$ cat src/rtl/dmem_arbiter.sv
// Data-memory port arbiter: EX gets zero-latency pass-through, DMA bursts fill idle slots.
// Define DMEM_ARB_STARVE_EN to let a starved DMA burst pre-empt EX after STARVE_LIMIT slots.
module dmem_arbiter #(
  parameter int unsigned DMEM_ADDR_WIDTH = 12,
  parameter int unsigned DMEM_WORD_WIDTH = 16,
  parameter int unsigned LEN_WIDTH       = 4,
  parameter int unsigned ADDR_STEP       = 1,
  parameter int unsigned STARVE_LIMIT    = 8
) (
  input  logic                       clock,
  input  logic                       reset,
  input  logic                       in_ex_load,
  input  logic                       in_ex_store,
  input  logic [DMEM_ADDR_WIDTH-1:0] in_ex_rd_addr,
  input  logic [DMEM_ADDR_WIDTH-1:0] in_ex_wr_addr,
  input  logic [DMEM_WORD_WIDTH-1:0] in_ex_wr_word,
  output logic                       out_stall_ex,
  input  logic                       in_dma_req,
  input  logic                       in_dma_we,
  input  logic [DMEM_ADDR_WIDTH-1:0] in_dma_addr,
  input  logic [LEN_WIDTH-1:0]       in_dma_len,
  input  logic [DMEM_WORD_WIDTH-1:0] in_dma_wdata,
  output logic                       out_dma_beat,
  output logic                       out_dma_rvalid,
  output logic [DMEM_WORD_WIDTH-1:0] out_dma_rdata,
  output logic                       out_dma_done,
  output logic                       out_dmem_rd_en,
  output logic [DMEM_ADDR_WIDTH-1:0] out_dmem_rd_addr,
  output logic                       out_dmem_wr_en,
  output logic [DMEM_ADDR_WIDTH-1:0] out_dmem_wr_addr,
  output logic [DMEM_WORD_WIDTH-1:0] out_dmem_wr_word,
  input  logic [DMEM_WORD_WIDTH-1:0] in_dmem_rd_word
);

  typedef enum logic [0:0] {StIdle, StBurst} state_e;

  state_e                     state_q;
  logic                       we_q;
  logic [DMEM_ADDR_WIDTH-1:0] addr_q;
  logic [LEN_WIDTH-1:0]       left_q;
  logic                       rvalid_q;

  logic ex_req;
  logic preempt;
  logic dma_slot;

`ifdef DMEM_ARB_STARVE_EN
  localparam int unsigned StarveW = $clog2(STARVE_LIMIT + 1);
  logic [StarveW-1:0] starve_q;
  assign preempt = (state_q == StBurst) && (starve_q == StarveW'(STARVE_LIMIT));
`else
  logic unused_starve_limit;
  assign unused_starve_limit = ^STARVE_LIMIT;
  assign preempt = 1'b0;
`endif

  assign ex_req   = in_ex_load | in_ex_store;
  assign dma_slot = (state_q == StBurst) && (!ex_req || preempt);

  // Outputs are combinational (EX pass-through) so they are forced low while reset is held.
  always_comb begin
    out_stall_ex     = 1'b0;
    out_dma_beat     = 1'b0;
    out_dma_done     = 1'b0;
    out_dma_rvalid   = 1'b0;
    out_dma_rdata    = '0;
    out_dmem_rd_en   = 1'b0;
    out_dmem_rd_addr = '0;
    out_dmem_wr_en   = 1'b0;
    out_dmem_wr_addr = '0;
    out_dmem_wr_word = '0;
    if (reset) begin
      out_stall_ex   = ex_req & preempt;
      out_dma_beat   = dma_slot;
      out_dma_done   = dma_slot && (left_q == '0);
      out_dma_rvalid = rvalid_q;
      out_dma_rdata  = rvalid_q ? in_dmem_rd_word : '0;
      if (dma_slot) begin
        out_dmem_rd_en   = ~we_q;
        out_dmem_rd_addr = addr_q;
        out_dmem_wr_en   = we_q;
        out_dmem_wr_addr = addr_q;
        out_dmem_wr_word = in_dma_wdata;
      end else begin
        out_dmem_rd_en   = in_ex_load;
        out_dmem_rd_addr = in_ex_rd_addr;
        out_dmem_wr_en   = in_ex_store;
        out_dmem_wr_addr = in_ex_wr_addr;
        out_dmem_wr_word = in_ex_wr_word;
      end
    end
  end

  always_ff @(posedge clock) begin
    if (!reset) begin
      state_q  <= StIdle;
      we_q     <= 1'b0;
      addr_q   <= '0;
      left_q   <= '0;
      rvalid_q <= 1'b0;
`ifdef DMEM_ARB_STARVE_EN
      starve_q <= '0;
`endif
    end else begin
      rvalid_q <= dma_slot & ~we_q;
      case (state_q)
        StIdle: begin
`ifdef DMEM_ARB_STARVE_EN
          starve_q <= '0;
`endif
          if (in_dma_req) begin
            we_q    <= in_dma_we;
            addr_q  <= in_dma_addr;
            left_q  <= in_dma_len;
            state_q <= StBurst;
          end
        end
        StBurst: begin
          if (dma_slot) begin
            addr_q <= addr_q + DMEM_ADDR_WIDTH'(ADDR_STEP);
            left_q <= left_q - LEN_WIDTH'(1);
`ifdef DMEM_ARB_STARVE_EN
            starve_q <= '0;
`endif
            if (left_q == '0) state_q <= StIdle;
          end
`ifdef DMEM_ARB_STARVE_EN
          else if (starve_q != StarveW'(STARVE_LIMIT)) begin
            starve_q <= starve_q + StarveW'(1);
          end
`endif
        end
        default: state_q <= StIdle;
      endcase
    end
  end

endmodule

$ cat config.mk
export PLATFORM = asap7
export DESIGN_NAME = dmem_arbiter
export DESIGN_NICKNAME = d
export VERILOG_FILES = /design/src/rtl/dmem_arbiter.sv
export SDC_FILE = /design/constraint.sdc
export NUM_CORES = 1
export LEC_CHECK = 0
export BUFFER_PORTS_ARGS = -buffer_cell BUFx2_ASAP7_75t_R
export CORE_MARGIN = 1
export CORE_UTILIZATION = 46
export CORNER = TC
export CTS_BUF_LIST = BUFx2_ASAP7_75t_R BUFx4_ASAP7_75t_R BUFx8_ASAP7_75t_R
export DETAILED_ROUTE_END_ITERATION = 10
export PLACE_DENSITY = 0.84
export SYNTH_ARGS = -nofsm -noshare
export SYNTH_HDL_FRONTEND = slang
export SYNTH_SLANG_ARGS = --single-unit
$ cat constraint.sdc
# times in ps, capacitances in fF
create_clock -name clock -period 295 [get_ports clock]
set_input_delay 14.75 -clock clock [delete_from_list [all_inputs] [get_ports clock]]
set_output_delay 14.75 -clock clock [all_outputs]
set_load 0.5 [all_outputs]
## After elaboration in Yosys (flattened, before gate mapping)

Index checks and enable logic that the tools add are counted.

- Add/subtract/negate cells: 2
- Equal/unequal tests: 2
- Multiplexer cells: 25
- Bitwise gates (word level): 4
- Reductions and logical operators: 6

Operators with widths:

| operator | number |
|---|---|
| 12-bit two-way mux | 6 |
| 16-bit two-way mux | 4 |
| 12-bit case mux with 2 select lines | 1 |
| 12-bit by 1-bit adder with 12-bit output (second input constant) | 1 |
| 1-bit two-way mux | 10 |
| 4-bit two-way mux | 2 |
| 4-bit case mux with 2 select lines | 1 |
| 4-bit zero test | 1 |
| 2-bit AND reduction | 2 |
| 4-bit by 1-bit subtractor with 4-bit output (second input constant) | 1 |
| 1-bit logical AND | 2 |
| 2-bit by 1-bit inequality test with 1-bit output (second input constant) | 1 |
| 2-bit inequality test (second input constant) | 1 |
| 1-bit NOT | 2 |
| 1-bit case mux with 2 select lines | 1 |
| 1-bit bitwise AND | 1 |
| 1-bit zero test | 1 |
| 1-bit OR | 1 |

- Register bits: 19
- Bits of input ports: 94
- Output and inout bits: 62

## Longest topological paths before layout

Gate-level depths: netlist (run 1).

- Depth after elaboration: 5
- Mapped depth: 7
- Mapped depth without buffers: 4

## Least setup slack after synthesis (run 1)

Ideal clock, no wire load.

- Path type: register to register
- Start point: register addr_q[1]
- End point: register addr_q[8]
- Library setup time: 6.8 ps
- Data arrival time: 246.0 ps
- Slack: 42.2 ps
- Cell stages (with the launch flop): 7
- Period minus slack after synthesis: 252.8 ps
- Cells stage by stage: DFFHQNx1 -> BUFx6f -> OR5x1 -> BUFx6f -> OR2x6 -> OR5x1 -> OA211x2

- Cells in the longest elaborated chain, start to end: 3

Ends and longest elaborated chain:

| element | line | source |
|---|---|---|
| from (decl) | 39 | `logic [DMEM_ADDR_WIDTH-1:0] addr_q;` |
| from (signal assigned) | 113 | `addr_q <= in_dma_addr;` |
| from (signal assigned) | 120 | `addr_q <= addr_q + DMEM_ADDR_WIDTH'(ADDR_STEP);` |
| 12-bit by 1-bit adder with 12-bit output | 120 |  |
| 12-bit two-way mux | 119 | `if (dma_slot) begin` |
| 12-bit case mux with 2 select lines | 106 | `case (state_q)` |

No other way between the ends. The select of a mux whose other input is x is not followed.
A chain may end at the register's enable or synchronous reset.

## Worst setup path in the final report (run 1)

- Start point: register state_q
- End point: output out_dmem_rd_addr[7]

- Cells in the longest elaborated chain, start to end: 3

Ends and longest elaborated chain:

| element | line | source |
|---|---|---|
| from (decl) | 37 | `state_e state_q;` |
| from (signal assigned) | 96 | `state_q <= StIdle;` |
| from (signal assigned) | 115 | `state_q <= StBurst;` |
| from (signal assigned) | 125 | `if (left_q == '0) state_q <= StIdle;` |
| 1-bit logical AND | 58 | `assign dma_slot = (state_q == StBurst) && (!ex_req \|\| preempt);` |
| 12-bit two-way mux | 78 | `if (dma_slot) begin` |
| 12-bit two-way mux | 72 | `if (reset) begin` |
| to (decl) | 28 | `output logic [DMEM_ADDR_WIDTH-1:0] out_dmem_rd_addr,` |

No other way between the ends.

==> results of run 1 <==
==> cell type report <==
cell class / instances / area share
well taps: 60 / 0.0399
flip-flops and latches: 19 / 0.126
tie cells: 1 / 0.000999
clock inverters: 1 / 0.00133
inverters: 19 / 0.0190
multi-input cells: 234 / 0.506
repair buffers: 174 / 0.301
clock buffers: 3 / 0.00499
==> flip-flops by register name (all words and copies together) (netlist names) <==
| signal | cells |
|---|---|
| addr_q | 12 |
| left_q | 4 |
| rvalid_q | 1 |
| state_q | 1 |
| we_q | 1 |
==> layout by cell type (no fill, tap or decap), types with 2 or more instances in the layout <==
cell type and instances:
OR4x1_ASAP7_75t_R 2, AND3x1_ASAP7_75t_R 31, AO21x1_ASAP7_75t_R 49, OAI21x1_ASAP7_75t_R 3, OA211x2_ASAP7_75t_R 3, AND2x2_ASAP7_75t_R 77
BUFx6f_ASAP7_75t_R 5, NOR3x1_ASAP7_75t_R 2, BUFx2_ASAP7_75t_R 162, OR2x2_ASAP7_75t_R 4, AOI21x1_ASAP7_75t_R 6, INVx1_ASAP7_75t_R 19
OR3x1_ASAP7_75t_R 5, BUFx3_ASAP7_75t_R 10, NAND2x1_ASAP7_75t_R 8, OR5x1_ASAP7_75t_R 2, AO32x1_ASAP7_75t_R 4, OR4x2_ASAP7_75t_R 3
NOR2x1_ASAP7_75t_R 4, AO221x1_ASAP7_75t_R 2, DFFHQNx1_ASAP7_75t_R 19, OAI22x1_ASAP7_75t_R 3, OA21x2_ASAP7_75t_R 19
==> power by group <==
| group | switching (mW) | internal, mW | total, mW |
|---|---|---|---|
| sequential | 0.00615 | 0.0840 | 0.0902 |
| clock | 0.0255 | 0.0115 | 0.0369 |
| combinational | 0.0464 | 0.0675 | 0.114 |
| total | 0.0780 | 0.163 | 0.241 |
==> path summary, 6_finish.rpt <==
kind | end | slack, ps | depth (start not counted)
min reg2reg | rvalid_q | 64 | 1
max | out_dmem_rd_addr[7] | 2 | 5
max reg2reg | addr_q[11] | 29 | 5
min | addr_q[2] | 5 | 4
==> metal layers <==
| layer | GRT usage | wire length (um) |
|---|---|---|
| M5 | 0.0467 | 61 |
| M4 | 0.0317 | 126 |
| M3 | 0.177 | 373 |
| M7 | 0 | 0 |
| M6 | 0 | 0 |
| M2 | 0.215 | 300 |
==> kinds of logic after synthesis <==
family / synth area share
compound gates: 0.294
other cells: 0.00140
buf+inv: 0.110
simple gates: 0.418
flops: 0.178
==> cell usage after synthesis, types with 2 or more instances <==
cell type,count,share of area
AND2x2_ASAP7_75t_R,77,0.22
AND3x1_ASAP7_75t_R,31,0.087
AO21x1_ASAP7_75t_R,49,0.14
AO221x1_ASAP7_75t_R,2,0.0094
AO32x1_ASAP7_75t_R,4,0.015
AOI21x1_ASAP7_75t_R,6,0.022
BUFx2_ASAP7_75t_R,19,0.044
BUFx3_ASAP7_75t_R,3,0.0084
BUFx4f_ASAP7_75t_R,2,0.0075
BUFx6f_ASAP7_75t_R,4,0.019
DFFHQNx1_ASAP7_75t_R,19,0.18
INVx1_ASAP7_75t_R,19,0.027
NAND2x1_ASAP7_75t_R,8,0.022
NOR2x1_ASAP7_75t_R,4,0.011
NOR3x1_ASAP7_75t_R,2,0.010
OA211x2_ASAP7_75t_R,3,0.011
OA21x2_ASAP7_75t_R,19,0.062
OAI21x1_ASAP7_75t_R,3,0.011
OAI22x1_ASAP7_75t_R,3,0.014
OR2x2_ASAP7_75t_R,4,0.011
OR3x1_ASAP7_75t_R,6,0.017
OR4x1_ASAP7_75t_R,2,0.0066
OR4x2_ASAP7_75t_R,3,0.011
OR5x1_ASAP7_75t_R,2,0.0075
==> worst register-to-register path, stage delays in order (launching register included) <==
cell and delay, ps:
DFFHQNx1_ASAP7_75t_R 73, BUFx6f_ASAP7_75t_R 32, NAND2x1_ASAP7_75t_R 24, NAND2x1_ASAP7_75t_R 60, AND2x2_ASAP7_75t_R 40, AO221x1_ASAP7_75t_R 28
==> repair_timing <==
| item | CTS | global route |
|---|---|---|
| pin swaps | 1 | 1 |
| gates resized for setup | 5 | 4 |
| setup buffers | 0 | 1 |
| hold buffers | 4 | 1 |
| endpoints found under the setup margin | 36 | 40 |
| endpoints found under the hold margin | 4 | 1 |
==> qor.json, run 1 <==
{
  "run_status": {"value": "complete, no violations"},
  "drt_iter0_markers": {"value": 71},
  "final_design_area_no_fill": {"value": 43.8, "unit": "um2"},
  "placement.cell_area": {"value": 42.9, "unit": "um2"},
  "place.gp.congestion": {"value": 0.534},
  "critPathCaptureType": {"value": "primary output"},
  "die_x": {"value": 10.2, "unit": "um"},
  "drive_gt1_frac": {"value": 0.641},
  "period_minus_ws_final": {"value": 293, "unit": "ps"},
  "ys.warnings.count": {"value": 1},
  "finish.net_count": {"value": 546},
  "path_common_cell": {"value": "OA21x2_ASAP7_75t_R"},
  "grt_pass1_vias": {"value": 3012},
  "core_region_area": {"value": 66.0, "unit": "um2"},
  "tritoncts": {"value": "done"},
  "worst_setup_path_start_kind": {"value": "register"},
  "synth-async-reset-ratio": {"value": 0},
  "layoutNonFillerInstCount": {"value": 511},
  "finalHoldWorstSlack": {"value": 5.10, "unit": "ps"},
  "numPlacedInstances": {"value": 501},
  "rsz0062_at_grt": {"value": "true"},
  "dr.pass1.iters": {"value": 3},
  "timing.max_slew.rel_slack": {"value": 0.666},
  "fillers": {"value": 406},
  "initial_cell_density_of_the_core": {"value": 0.472},
  "clock_sink_count": {"value": 19},
  "clk_pin_slew": {"value": 36, "unit": "ps"},
  "total_power": {"value": 241, "unit": "uW"},
  "synth.distinct_cells": {"value": 32},
  "list_of_cells_traversed_by_the_critical_path": {"value": "OR3x2, BUFx6f, OA21x2, OA21x2, BUFx2"},
  "totalNegativeSetupSlack": {"value": 0, "unit": "ps"},
  "vdd_ir_drop_max": {"value": 1.67, "unit": "mV"},
  "clock.fmax": {"value": 3.41, "unit": "GHz"},
  "placement_rows": {"value": 30},
  "final_util": {"value": 0.663},
  "worst_r2r_startpoint": {"value": "state_q"},
  "global_route.usage.total": {"value": 0.0961},
  "wire_per_inst": {"value": 1.69, "unit": "um"},
  "worstSetupPathType": {"value": "register to primary output"},
  "die_area": {"value": 105, "unit": "um2"},
  "maxSlewViolCount": {"value": 0},
  "seq_area_frac_synth": {"value": 0.178},
  "final_min_period_over_clock_period": {"value": 0.993},
  "cts_buffers": {"value": 3},
  "wire_length_of_the_first_global_routing_pass": {"value": 1310, "unit": "um"},
  "timing.critical_path.from": {"value": "state_q"},
  "critical_path_buf_inv_count": {"value": 2},
  "worst_path_max_delay_cell": {"value": "DFFHQNx1_ASAP7_75t_R"},
  "route.vias.total": {"value": 3262},
  "postRouteWirelength": {"value": 862, "unit": "um"},
  "max-cap-violations": {"value": 0},
  "mappedNetlistNets": {"value": 396},
  "cts_max_path_buffers": {"value": 2},
  "required_time_reported_for_the_critical_path_endpoint": {"value": 280, "unit": "ps"},
  "avgViaCountPerCell": {"value": 6.38},
  "finalClockSkew": {"value": 4.24, "unit": "ps"},
  "multiInputGateArea": {"value": 22.2, "unit": "um2"},
  "global_route.overflow_total": {"value": 0},
  "worst_slew_pin_slew": {"value": 107, "unit": "ps"},
  "ys_seq_elements": {"value": 19},
  "worst_ep_arrival_time": {"value": 278, "unit": "ps"},
  "netlist_instances": {"value": 302},
  "timing.hold.worst.start": {"value": "in_dma_addr[2]"},
  "layout.area.seq": {"value": 5.54, "unit": "um2"},
  "static-leakage-power": {"value": 42.8, "unit": "nW"},
  "cts.htree.levels": {"value": 1},
  "numPortBuffers": {"value": 154},
  "antenna_viol_nets_final": {"value": 0},
  "avgSynthCellArea": {"value": 0.103, "unit": "um2"},
  "mappedNetlistArea": {"value": 31.1, "unit": "um2"},
  "area_growth_syn_to_layout": {"value": 40.6, "unit": "%"},
  "worst_slack": {"value": 2.00, "unit": "ps"},
  "antenna-diode-count": {"value": 0},
  "min_path_type": {"value": "input pin to register"},
  "chipHeight": {"value": 10.2, "unit": "um"},
  "cpLargestDelayFamily": {"value": "flip-flops"},
  "pin_count_of_the_biggest_net_entering_global_routing": {"value": 31},
  "preCtsSetupSlack": {"value": 25.1, "unit": "ps"},
  "power.density": {"value": 5500, "unit": "nW/um2"},
  "ios": {"value": 156},
  "final_hold_viol_count": {"value": 0},
  "skew_pair_late_insertion_delay": {"value": 48, "unit": "ps"},
  "hpwl": {"value": 714, "unit": "um"},
  "cts.root.buffer_cell": {"value": "BUFx2_ASAP7_75t_R"},
  "drc": {"value": 0},
  "synth_flop_cell": {"value": "DFFHQNx1_ASAP7_75t_R"},
  "finalSetupViolations": {"value": 0},
  "critPathMaxFanout": {"value": 29},
  "crit_path_max_incr_delay": {"value": 72, "unit": "ps"}
}
Note: power is estimated with default switching activity, not from simulation.
==> inputs of run 2 (changes only) <==
CELL_PAD_IN_SITES_DETAIL_PLACEMENT = 1   (was default)
CELL_PAD_IN_SITES_GLOBAL_PLACEMENT = 2   (was default)
CORE_UTILIZATION = 24   (was 46)
PLACE_DENSITY = default   (was 0.84)
PLACE_DENSITY_LB_ADDON = 0.1   (was default)
==> qor.json, run 2 (synthesis gave the netlist of run 1 again) <==
{
  "numPlacedInstances": {"value": 526},
  "core_region_area": {"value": 126, "unit": "um2"},
  "rsz0062_at_grt": {"value": "false"},
  "drc": {"value": 0},
  "worst_slew_pin_slew": {"value": 163, "unit": "ps"},
  "finish.net_count": {"value": 553},
  "largest_register_ff_count": {"value": 12},
  "timing.hold.worst.start": {"value": "in_dma_req"},
  "critPathCaptureType": {"value": "primary output"},
  "worstSetupPathType": {"value": "register to primary output"},
  "hpwl": {"value": 828, "unit": "um"},
  "place.gp.congestion": {"value": 0.556},
  "run_status": {"value": "complete, no violations"},
  "regToRegEndpoint": {"value": "addr_q[8]"},
  "cts.root.buffer_cell": {"value": "BUFx4_ASAP7_75t_R"},
  "reg.largest.list": {"value": "addr_q x12, left_q x4"},
  "global_route.overflow_total": {"value": 0},
  "length_of_routed_m3_wiring": {"value": 414, "unit": "um"},
  "route.vias.total": {"value": 3166},
  "finalSetupViolations": {"value": 0},
  "timing.max_slew.rel_slack": {"value": 0.489},
  "wire_per_inst": {"value": 1.91, "unit": "um"},
  "maxSlewViolCount": {"value": 0},
  "initial_cell_density_of_the_core": {"value": 0.248},
  "cts_buffers": {"value": 3},
  "required_time_reported_for_the_critical_path_endpoint": {"value": 280, "unit": "ps"},
  "global_route.usage.total": {"value": 0.0672},
  "static-leakage-power": {"value": 44.8, "unit": "nW"},
  "clock_sink_count": {"value": 19},
  "drt_iter0_markers": {"value": 41},
  "pin_count_of_the_biggest_net_entering_global_routing": {"value": 48},
  "period_minus_ws_final": {"value": 285, "unit": "ps"},
  "cts_max_path_buffers": {"value": 2},
  "grt_pass1_vias": {"value": 3255},
  "critPathMaxFanout": {"value": 23},
  "tritoncts": {"value": "done"},
  "worst_r2r_startpoint": {"value": "state_q"},
  "area_growth_syn_to_layout": {"value": 46.6, "unit": "%"},
  "avgViaCountPerCell": {"value": 5.86},
  "clock.fmax": {"value": 3.50, "unit": "GHz"},
  "drive_gt1_frac": {"value": 0.655},
  "top_register": {"value": "addr_q"},
  "finalHoldWorstSlack": {"value": 2.69, "unit": "ps"},
  "min_path_type": {"value": "input pin to register"},
  "die_area": {"value": 179, "unit": "um2"},
  "max-cap-violations": {"value": 0},
  "final_min_period_over_clock_period": {"value": 0.968},
  "fillers": {"value": 875},
  "ios": {"value": 156},
  "finalClockSkew": {"value": 3.02, "unit": "ps"},
  "numPortBuffers": {"value": 154},
  "rrSetupSlack": {"value": 26, "unit": "ps"},
  "antenna_viol_nets_final": {"value": 0},
  "antenna-diode-count": {"value": 0},
  "hold_depth": {"value": 2},
  "worst_setup_path_start_kind": {"value": "register"},
  "reg2reg_depth": {"value": 5},
  "wire_length_of_the_first_global_routing_pass": {"value": 1570, "unit": "um"},
  "dr.pass1.iters": {"value": 3},
  "worst_ep_arrival_time": {"value": 271, "unit": "ps"},
  "cts.htree.levels": {"value": 1},
  "vdd_ir_drop_max": {"value": 1.41, "unit": "mV"},
  "wire_length_on_m2": {"value": 463, "unit": "um"},
  "die_x": {"value": 13.4, "unit": "um"},
  "layoutNonFillerInstCount": {"value": 540},
  "chipHeight": {"value": 13.4, "unit": "um"},
  "final_cell_mix": {"value": "BUFx2_ASAP7_75t_R (160), AND2x2_ASAP7_75t_R (77), AO21x1_ASAP7_75t_R (49), AND3x1_ASAP7_75t_R (31)"},
  "skew_pair_late_insertion_delay": {"value": 52, "unit": "ps"},
  "power.density": {"value": 5620, "unit": "nW/um2"},
  "m4_length": {"value": 89, "unit": "um"},
  "postRouteWirelength": {"value": 1030, "unit": "um"},
  "clk_pin_slew": {"value": 23, "unit": "ps"},
  "placement_rows": {"value": 41},
  "route.top_layer_used": {"value": "M5"},
  "final_hold_viol_count": {"value": 0},
  "layout.cells.most_common": {"value": "BUFx2_ASAP7_75t_R"},
  "hold_path_end": {"value": "state_q"}
}
==> run 2: cell types whose count changed in the layout (fill, tap and decap cells not counted), moves of 2 or more <==
cell                 before  now
BUFx12f_ASAP7_75t_R       0    2
BUFx2_ASAP7_75t_R       162  160
BUFx3_ASAP7_75t_R        10   17
BUFx4_ASAP7_75t_R         0    3
BUFx6f_ASAP7_75t_R        5    3
NOR2x1_ASAP7_75t_R        4    2
NOR2x2_ASAP7_75t_R        0    2
==> run 2: repair_timing <==
action,4_1_cts,5_1_grt
endpoints found under the hold margin,5,0
cloned,0,1
hold buffers,5,0
setup buffers,2,2
setup endpoints to repair,40,40
gates resized for setup,5,6
pin swaps,0,1
==> run 2: worst max-delay path by stage <==
stage | startpoint | end | slack (ps) | depth (start not counted)
floorplan | addr_q[1] | addr_q[8] | 42 | 6
global placement | state_q | addr_q[6] | 32 | 5
detailed placement | state_q | addr_q[6] | 29 | 5
CTS | state_q | out_dmem_rd_addr[3] | -1 | 6
global route | state_q | out_dmem_rd_addr[11] | 0.8 | 7
finish | state_q | out_dmem_wr_word[11] | 10 | 7
==> run 2: per-layer routing <==
layer,vias up,GRT usage
M1,1337,-
M2,1563,0.161
M3,195,0.118
M4,71,0.0245
M5,0,0.0277
M6,0,0
M7,-,0
==> run 2: layout make-up <==
class	instances	area [um2]	area share
Tap cell	82	2.39	0.0524
Timing Repair Buffer	181	14.0	0.308
Multi-Input combinational cell	234	22.4	0.491
Inverter	19	0.831	0.0182
Sequential cell	19	5.55	0.122
Tie cell	1	0.0437	0.000958
Clock buffer	4	0.379	0.00830
==> run 2: report_power, final <==
part	internal (mW)	switching [mW]
clock	0.0218	0.0248
combinational	0.0707	0.0497
sequential	0.0843	0.00513
total	0.177	0.0797
==> run 2: critical path: stages (launching register included) <==
cell	delay, ps
DFFHQNx2_ASAP7_75t_R	64
BUFx6f_ASAP7_75t_R	22
NOR3x2_ASAP7_75t_R	17
BUFx12f_ASAP7_75t_R	26
AND2x2_ASAP7_75t_R	24
AO21x1_ASAP7_75t_R	21
AND2x2_ASAP7_75t_R	19
BUFx2_ASAP7_75t_R	19
==> run 2: stage by stage <==
stage	total power, mW	setup TNS (ps)	util	setup slack [ps]	area, um2
after detailed placement	0.209	0	0.349	29.4	43.8
after CTS	0.258	-4.81	0.360	-1.44	45.1
after global placement	0.209	0	0.349	31.8	43.8
after floorplan	0.168	0	-	42.2	31.1
after global routing	0.268	0	0.364	0.846	45.7
final	0.257	0	0.364	9.51	45.7
==> inputs of run 3 (changes only) <==
ABC_AREA = 1   (was default)
==> qor.json, run 3 <==
{
  "regToRegEndpoint": {"value": "left_q[1]"},
  "cts.root.buffer_cell": {"value": "BUFx4_ASAP7_75t_R"},
  "netlist_instances": {"value": 285},
  "reg2reg_depth": {"value": 7},
  "drc": {"value": 0},
  "worst_ep_arrival_time": {"value": 269, "unit": "ps"},
  "hpwl": {"value": 829, "unit": "um"},
  "rrSetupSlack": {"value": 42, "unit": "ps"},
  "numPortBuffers": {"value": 154},
  "clock.fmax": {"value": 3.53, "unit": "GHz"},
  "clk_pin_slew": {"value": 25, "unit": "ps"},
  "final_hold_viol_count": {"value": 0},
  "synth.distinct_cells": {"value": 25},
  "clock_sink_count": {"value": 19},
  "totalNegativeSetupSlack": {"value": 0, "unit": "ps"},
  "vdd_ir_drop_max": {"value": 1.66, "unit": "mV"},
  "mappedNetlistArea": {"value": 30.5, "unit": "um2"},
  "timing.hold.worst.start": {"value": "in_dma_addr[8]"},
  "place.gp.congestion": {"value": 0.513},
  "tritoncts": {"value": "done"},
  "synth_fa_ha_area_frac": {"value": 0},
  "final_cell_mix": {"value": "BUFx2_ASAP7_75t_R (163), NAND2x1_ASAP7_75t_R (58), AOI21x1_ASAP7_75t_R (39), OA21x2_ASAP7_75t_R (38), AND3x1_ASAP7_75t_R (20)"},
  "finalSetupViolations": {"value": 0},
  "power.density": {"value": 5860, "unit": "nW/um2"},
  "multiInputGateArea": {"value": 22.1, "unit": "um2"},
  "yosys.area_share.simple": {"value": 0.331},
  "critPathMaxFanout": {"value": 40},
  "yosys-top-cells-count": {"value": "NAND2x1_ASAP7_75t_R (58), AOI21x1_ASAP7_75t_R (39), OA21x2_ASAP7_75t_R (38)"},
  "initial_cell_density_of_the_core": {"value": 0.246},
  "period_minus_ws_final": {"value": 284, "unit": "ps"},
  "ys_seq_elements": {"value": 19},
  "run_status": {"value": "complete, no violations"},
  "global_route.usage.total": {"value": 0.0670},
  "combinational_family_with_the_most_area_after_synthesis": {"value": "compound AO/OA/AOI/OAI gates"},
  "finalHoldWorstSlack": {"value": 1.36, "unit": "ps"},
  "min_path_type": {"value": "input pin to register"},
  "wire_length_of_the_first_global_routing_pass": {"value": 1540, "unit": "um"},
  "timing.max_slew.rel_slack": {"value": 0.611},
  "route.vias.total": {"value": 3134},
  "hold_depth": {"value": 4},
  "worstSetupPathType": {"value": "register to primary output"},
  "area_growth_syn_to_layout": {"value": 45.3, "unit": "%"},
  "chipHeight": {"value": 13.3, "unit": "um"},
  "grt_pass1_vias": {"value": 3005},
  "placement_rows": {"value": 41},
  "ys.warnings.count": {"value": 1},
  "drive_gt1_frac": {"value": 0.526},
  "critPathCaptureType": {"value": "primary output"},
  "required_time_reported_for_the_critical_path_endpoint": {"value": 280, "unit": "ps"},
  "final_min_period_over_clock_period": {"value": 0.961},
  "worst_r2r_startpoint": {"value": "state_q"},
  "final_util": {"value": 0.357},
  "avgViaCountPerCell": {"value": 6.04},
  "top_register": {"value": "addr_q"},
  "xor_xnor_share_of_the_synthesized_area": {"value": 0.00525},
  "yosys.area.top_type_share": {"value": 0.181},
  "reg.largest.list": {"value": "addr_q x12, left_q x4"},
  "m4_length": {"value": 88, "unit": "um"},
  "synth-compound-area-share": {"value": 0.388},
  "layout.area.seq": {"value": 5.54, "unit": "um2"},
  "skew_pair_late_insertion_delay": {"value": 54, "unit": "ps"},
  "ios": {"value": 156},
  "route.top_layer_used": {"value": "M5"},
  "fillers": {"value": 855},
  "cts.htree.levels": {"value": 1},
  "final_design_area_no_fill": {"value": 44.4, "unit": "um2"},
  "postRouteWirelength": {"value": 1010, "unit": "um"},
  "wire_length_on_m2": {"value": 442, "unit": "um"},
  "worst_slew_pin_slew": {"value": 124, "unit": "ps"},
  "seq_area_frac_synth": {"value": 0.181},
  "synth_flop_cell": {"value": "DFFHQNx1_ASAP7_75t_R"},
  "placement.cell_area": {"value": 43.2, "unit": "um2"},
  "wire_per_inst": {"value": 1.94, "unit": "um"},
  "max-cap-violations": {"value": 0},
  "post_synth_main_area_contributors": {"value": "DFFHQNx1_ASAP7_75t_R (18%), NAND2x1_ASAP7_75t_R (17%), AOI21x1_ASAP7_75t_R (15%)"},
  "layout.cells.most_common": {"value": "BUFx2_ASAP7_75t_R"},
  "antenna_viol_nets_final": {"value": 0},
  "global_route.overflow_total": {"value": 0},
  "drt_iter0_markers": {"value": 21},
  "die_x": {"value": 13.3, "unit": "um"},
  "synth-async-reset-ratio": {"value": 0},
  "postCtsSetupBuffers": {"value": 0},
  "die_area": {"value": 176, "unit": "um2"},
  "maxSlewViolCount": {"value": 0},
  "cts_max_path_buffers": {"value": 2},
  "dr.pass1.iters": {"value": 2},
  "synth.most_common_cell": {"value": "NAND2x1_ASAP7_75t_R"},
  "length_of_routed_m3_wiring": {"value": 402, "unit": "um"},
  "largest_register_ff_count": {"value": 12},
  "finalClockSkew": {"value": 3.18, "unit": "ps"},
  "finish.net_count": {"value": 532},
  "avgSynthCellArea": {"value": 0.107, "unit": "um2"},
  "mappedNetlistNets": {"value": 379},
  "core_region_area": {"value": 124, "unit": "um2"},
  "hold_path_end": {"value": "addr_q[8]"},
  "cts_buffers": {"value": 3},
  "antenna-diode-count": {"value": 0},
  "worst_setup_path_start_kind": {"value": "register"},
  "static-leakage-power": {"value": 37.2, "unit": "nW"},
  "pin_count_of_the_biggest_net_entering_global_routing": {"value": 46},
  "yosys.area.top_type": {"value": "DFFHQNx1_ASAP7_75t_R"},
  "rsz0062_at_grt": {"value": "false"}
}
## run 3: area by class of cell
class,count,share of cell area
clock inverter,1,0.00131
multi-input combinational,221,0.498
inverter,21,0.0223
tap,82,0.0539
timing repair buffer,171,0.291
sequential,19,0.125
clock buffer,3,0.00690
tie,1,0.000986
## run 3: metrics by stage
stage	std cells	worst slack [ps]	total power, mW
floorplan	285	47.8	0.174
global placement	506	45.3	0.215
detailed placement	506	41.8	0.215
CTS	519	6.04	0.263
global route	519	1.51	0.271
finish	519	11.4	0.260
## run 3: timing repair
item	in CTS	in global routing
endpoints found under the hold margin	9	0
hold buffers	9	0
setup endpoints to repair	16	3
resized for setup	4	2
## run 3: worst max-delay path, stage by stage, from the launching register on
cell and delay [ps]:
DFFHQNx1_ASAP7_75t_R 56, OR3x2_ASAP7_75t_R 52, BUFx12f_ASAP7_75t_R 34, OA21x2_ASAP7_75t_R 30
OA21x2_ASAP7_75t_R 17, BUFx2_ASAP7_75t_R 18
## run 3: logic make-up (layout without fill, tap and decap cells)
family,count (synthesis),in the layout
other,1,1
and+or+nand+nor,111,111
xor gates and xnor gates,1,1
buffers and inverters,44,196
DFF,19,19
AOI/OAI and AO/OA,109,109
## run 3: worst max-delay path by stage
stage,from,end,slack (ps),cells after the start
detailed placement,state_q,left_q[1],42,7
global placement,state_q,left_q[1],45,7
CTS,state_q,out_dmem_wr_word[1],6,5
finish,state_q,out_dmem_wr_word[1],11,5
floorplan,state_q,addr_q[5],48,9
global route,state_q,out_dmem_wr_word[14],2,5
## run 3: power by group
group	internal [mW]	switching, mW
combinational	0.0630	0.0587
clock	0.0194	0.0272
sequential	0.0851	0.00657
total	0.168	0.0924
## run 3: layer usage
metal	global-route usage	vias to the layer above
M1	-	1260
M2	0.167	1581
M3	0.117	204
M4	0.0188	89
M5	0.0285	0
M6	0	0
M7	0	-
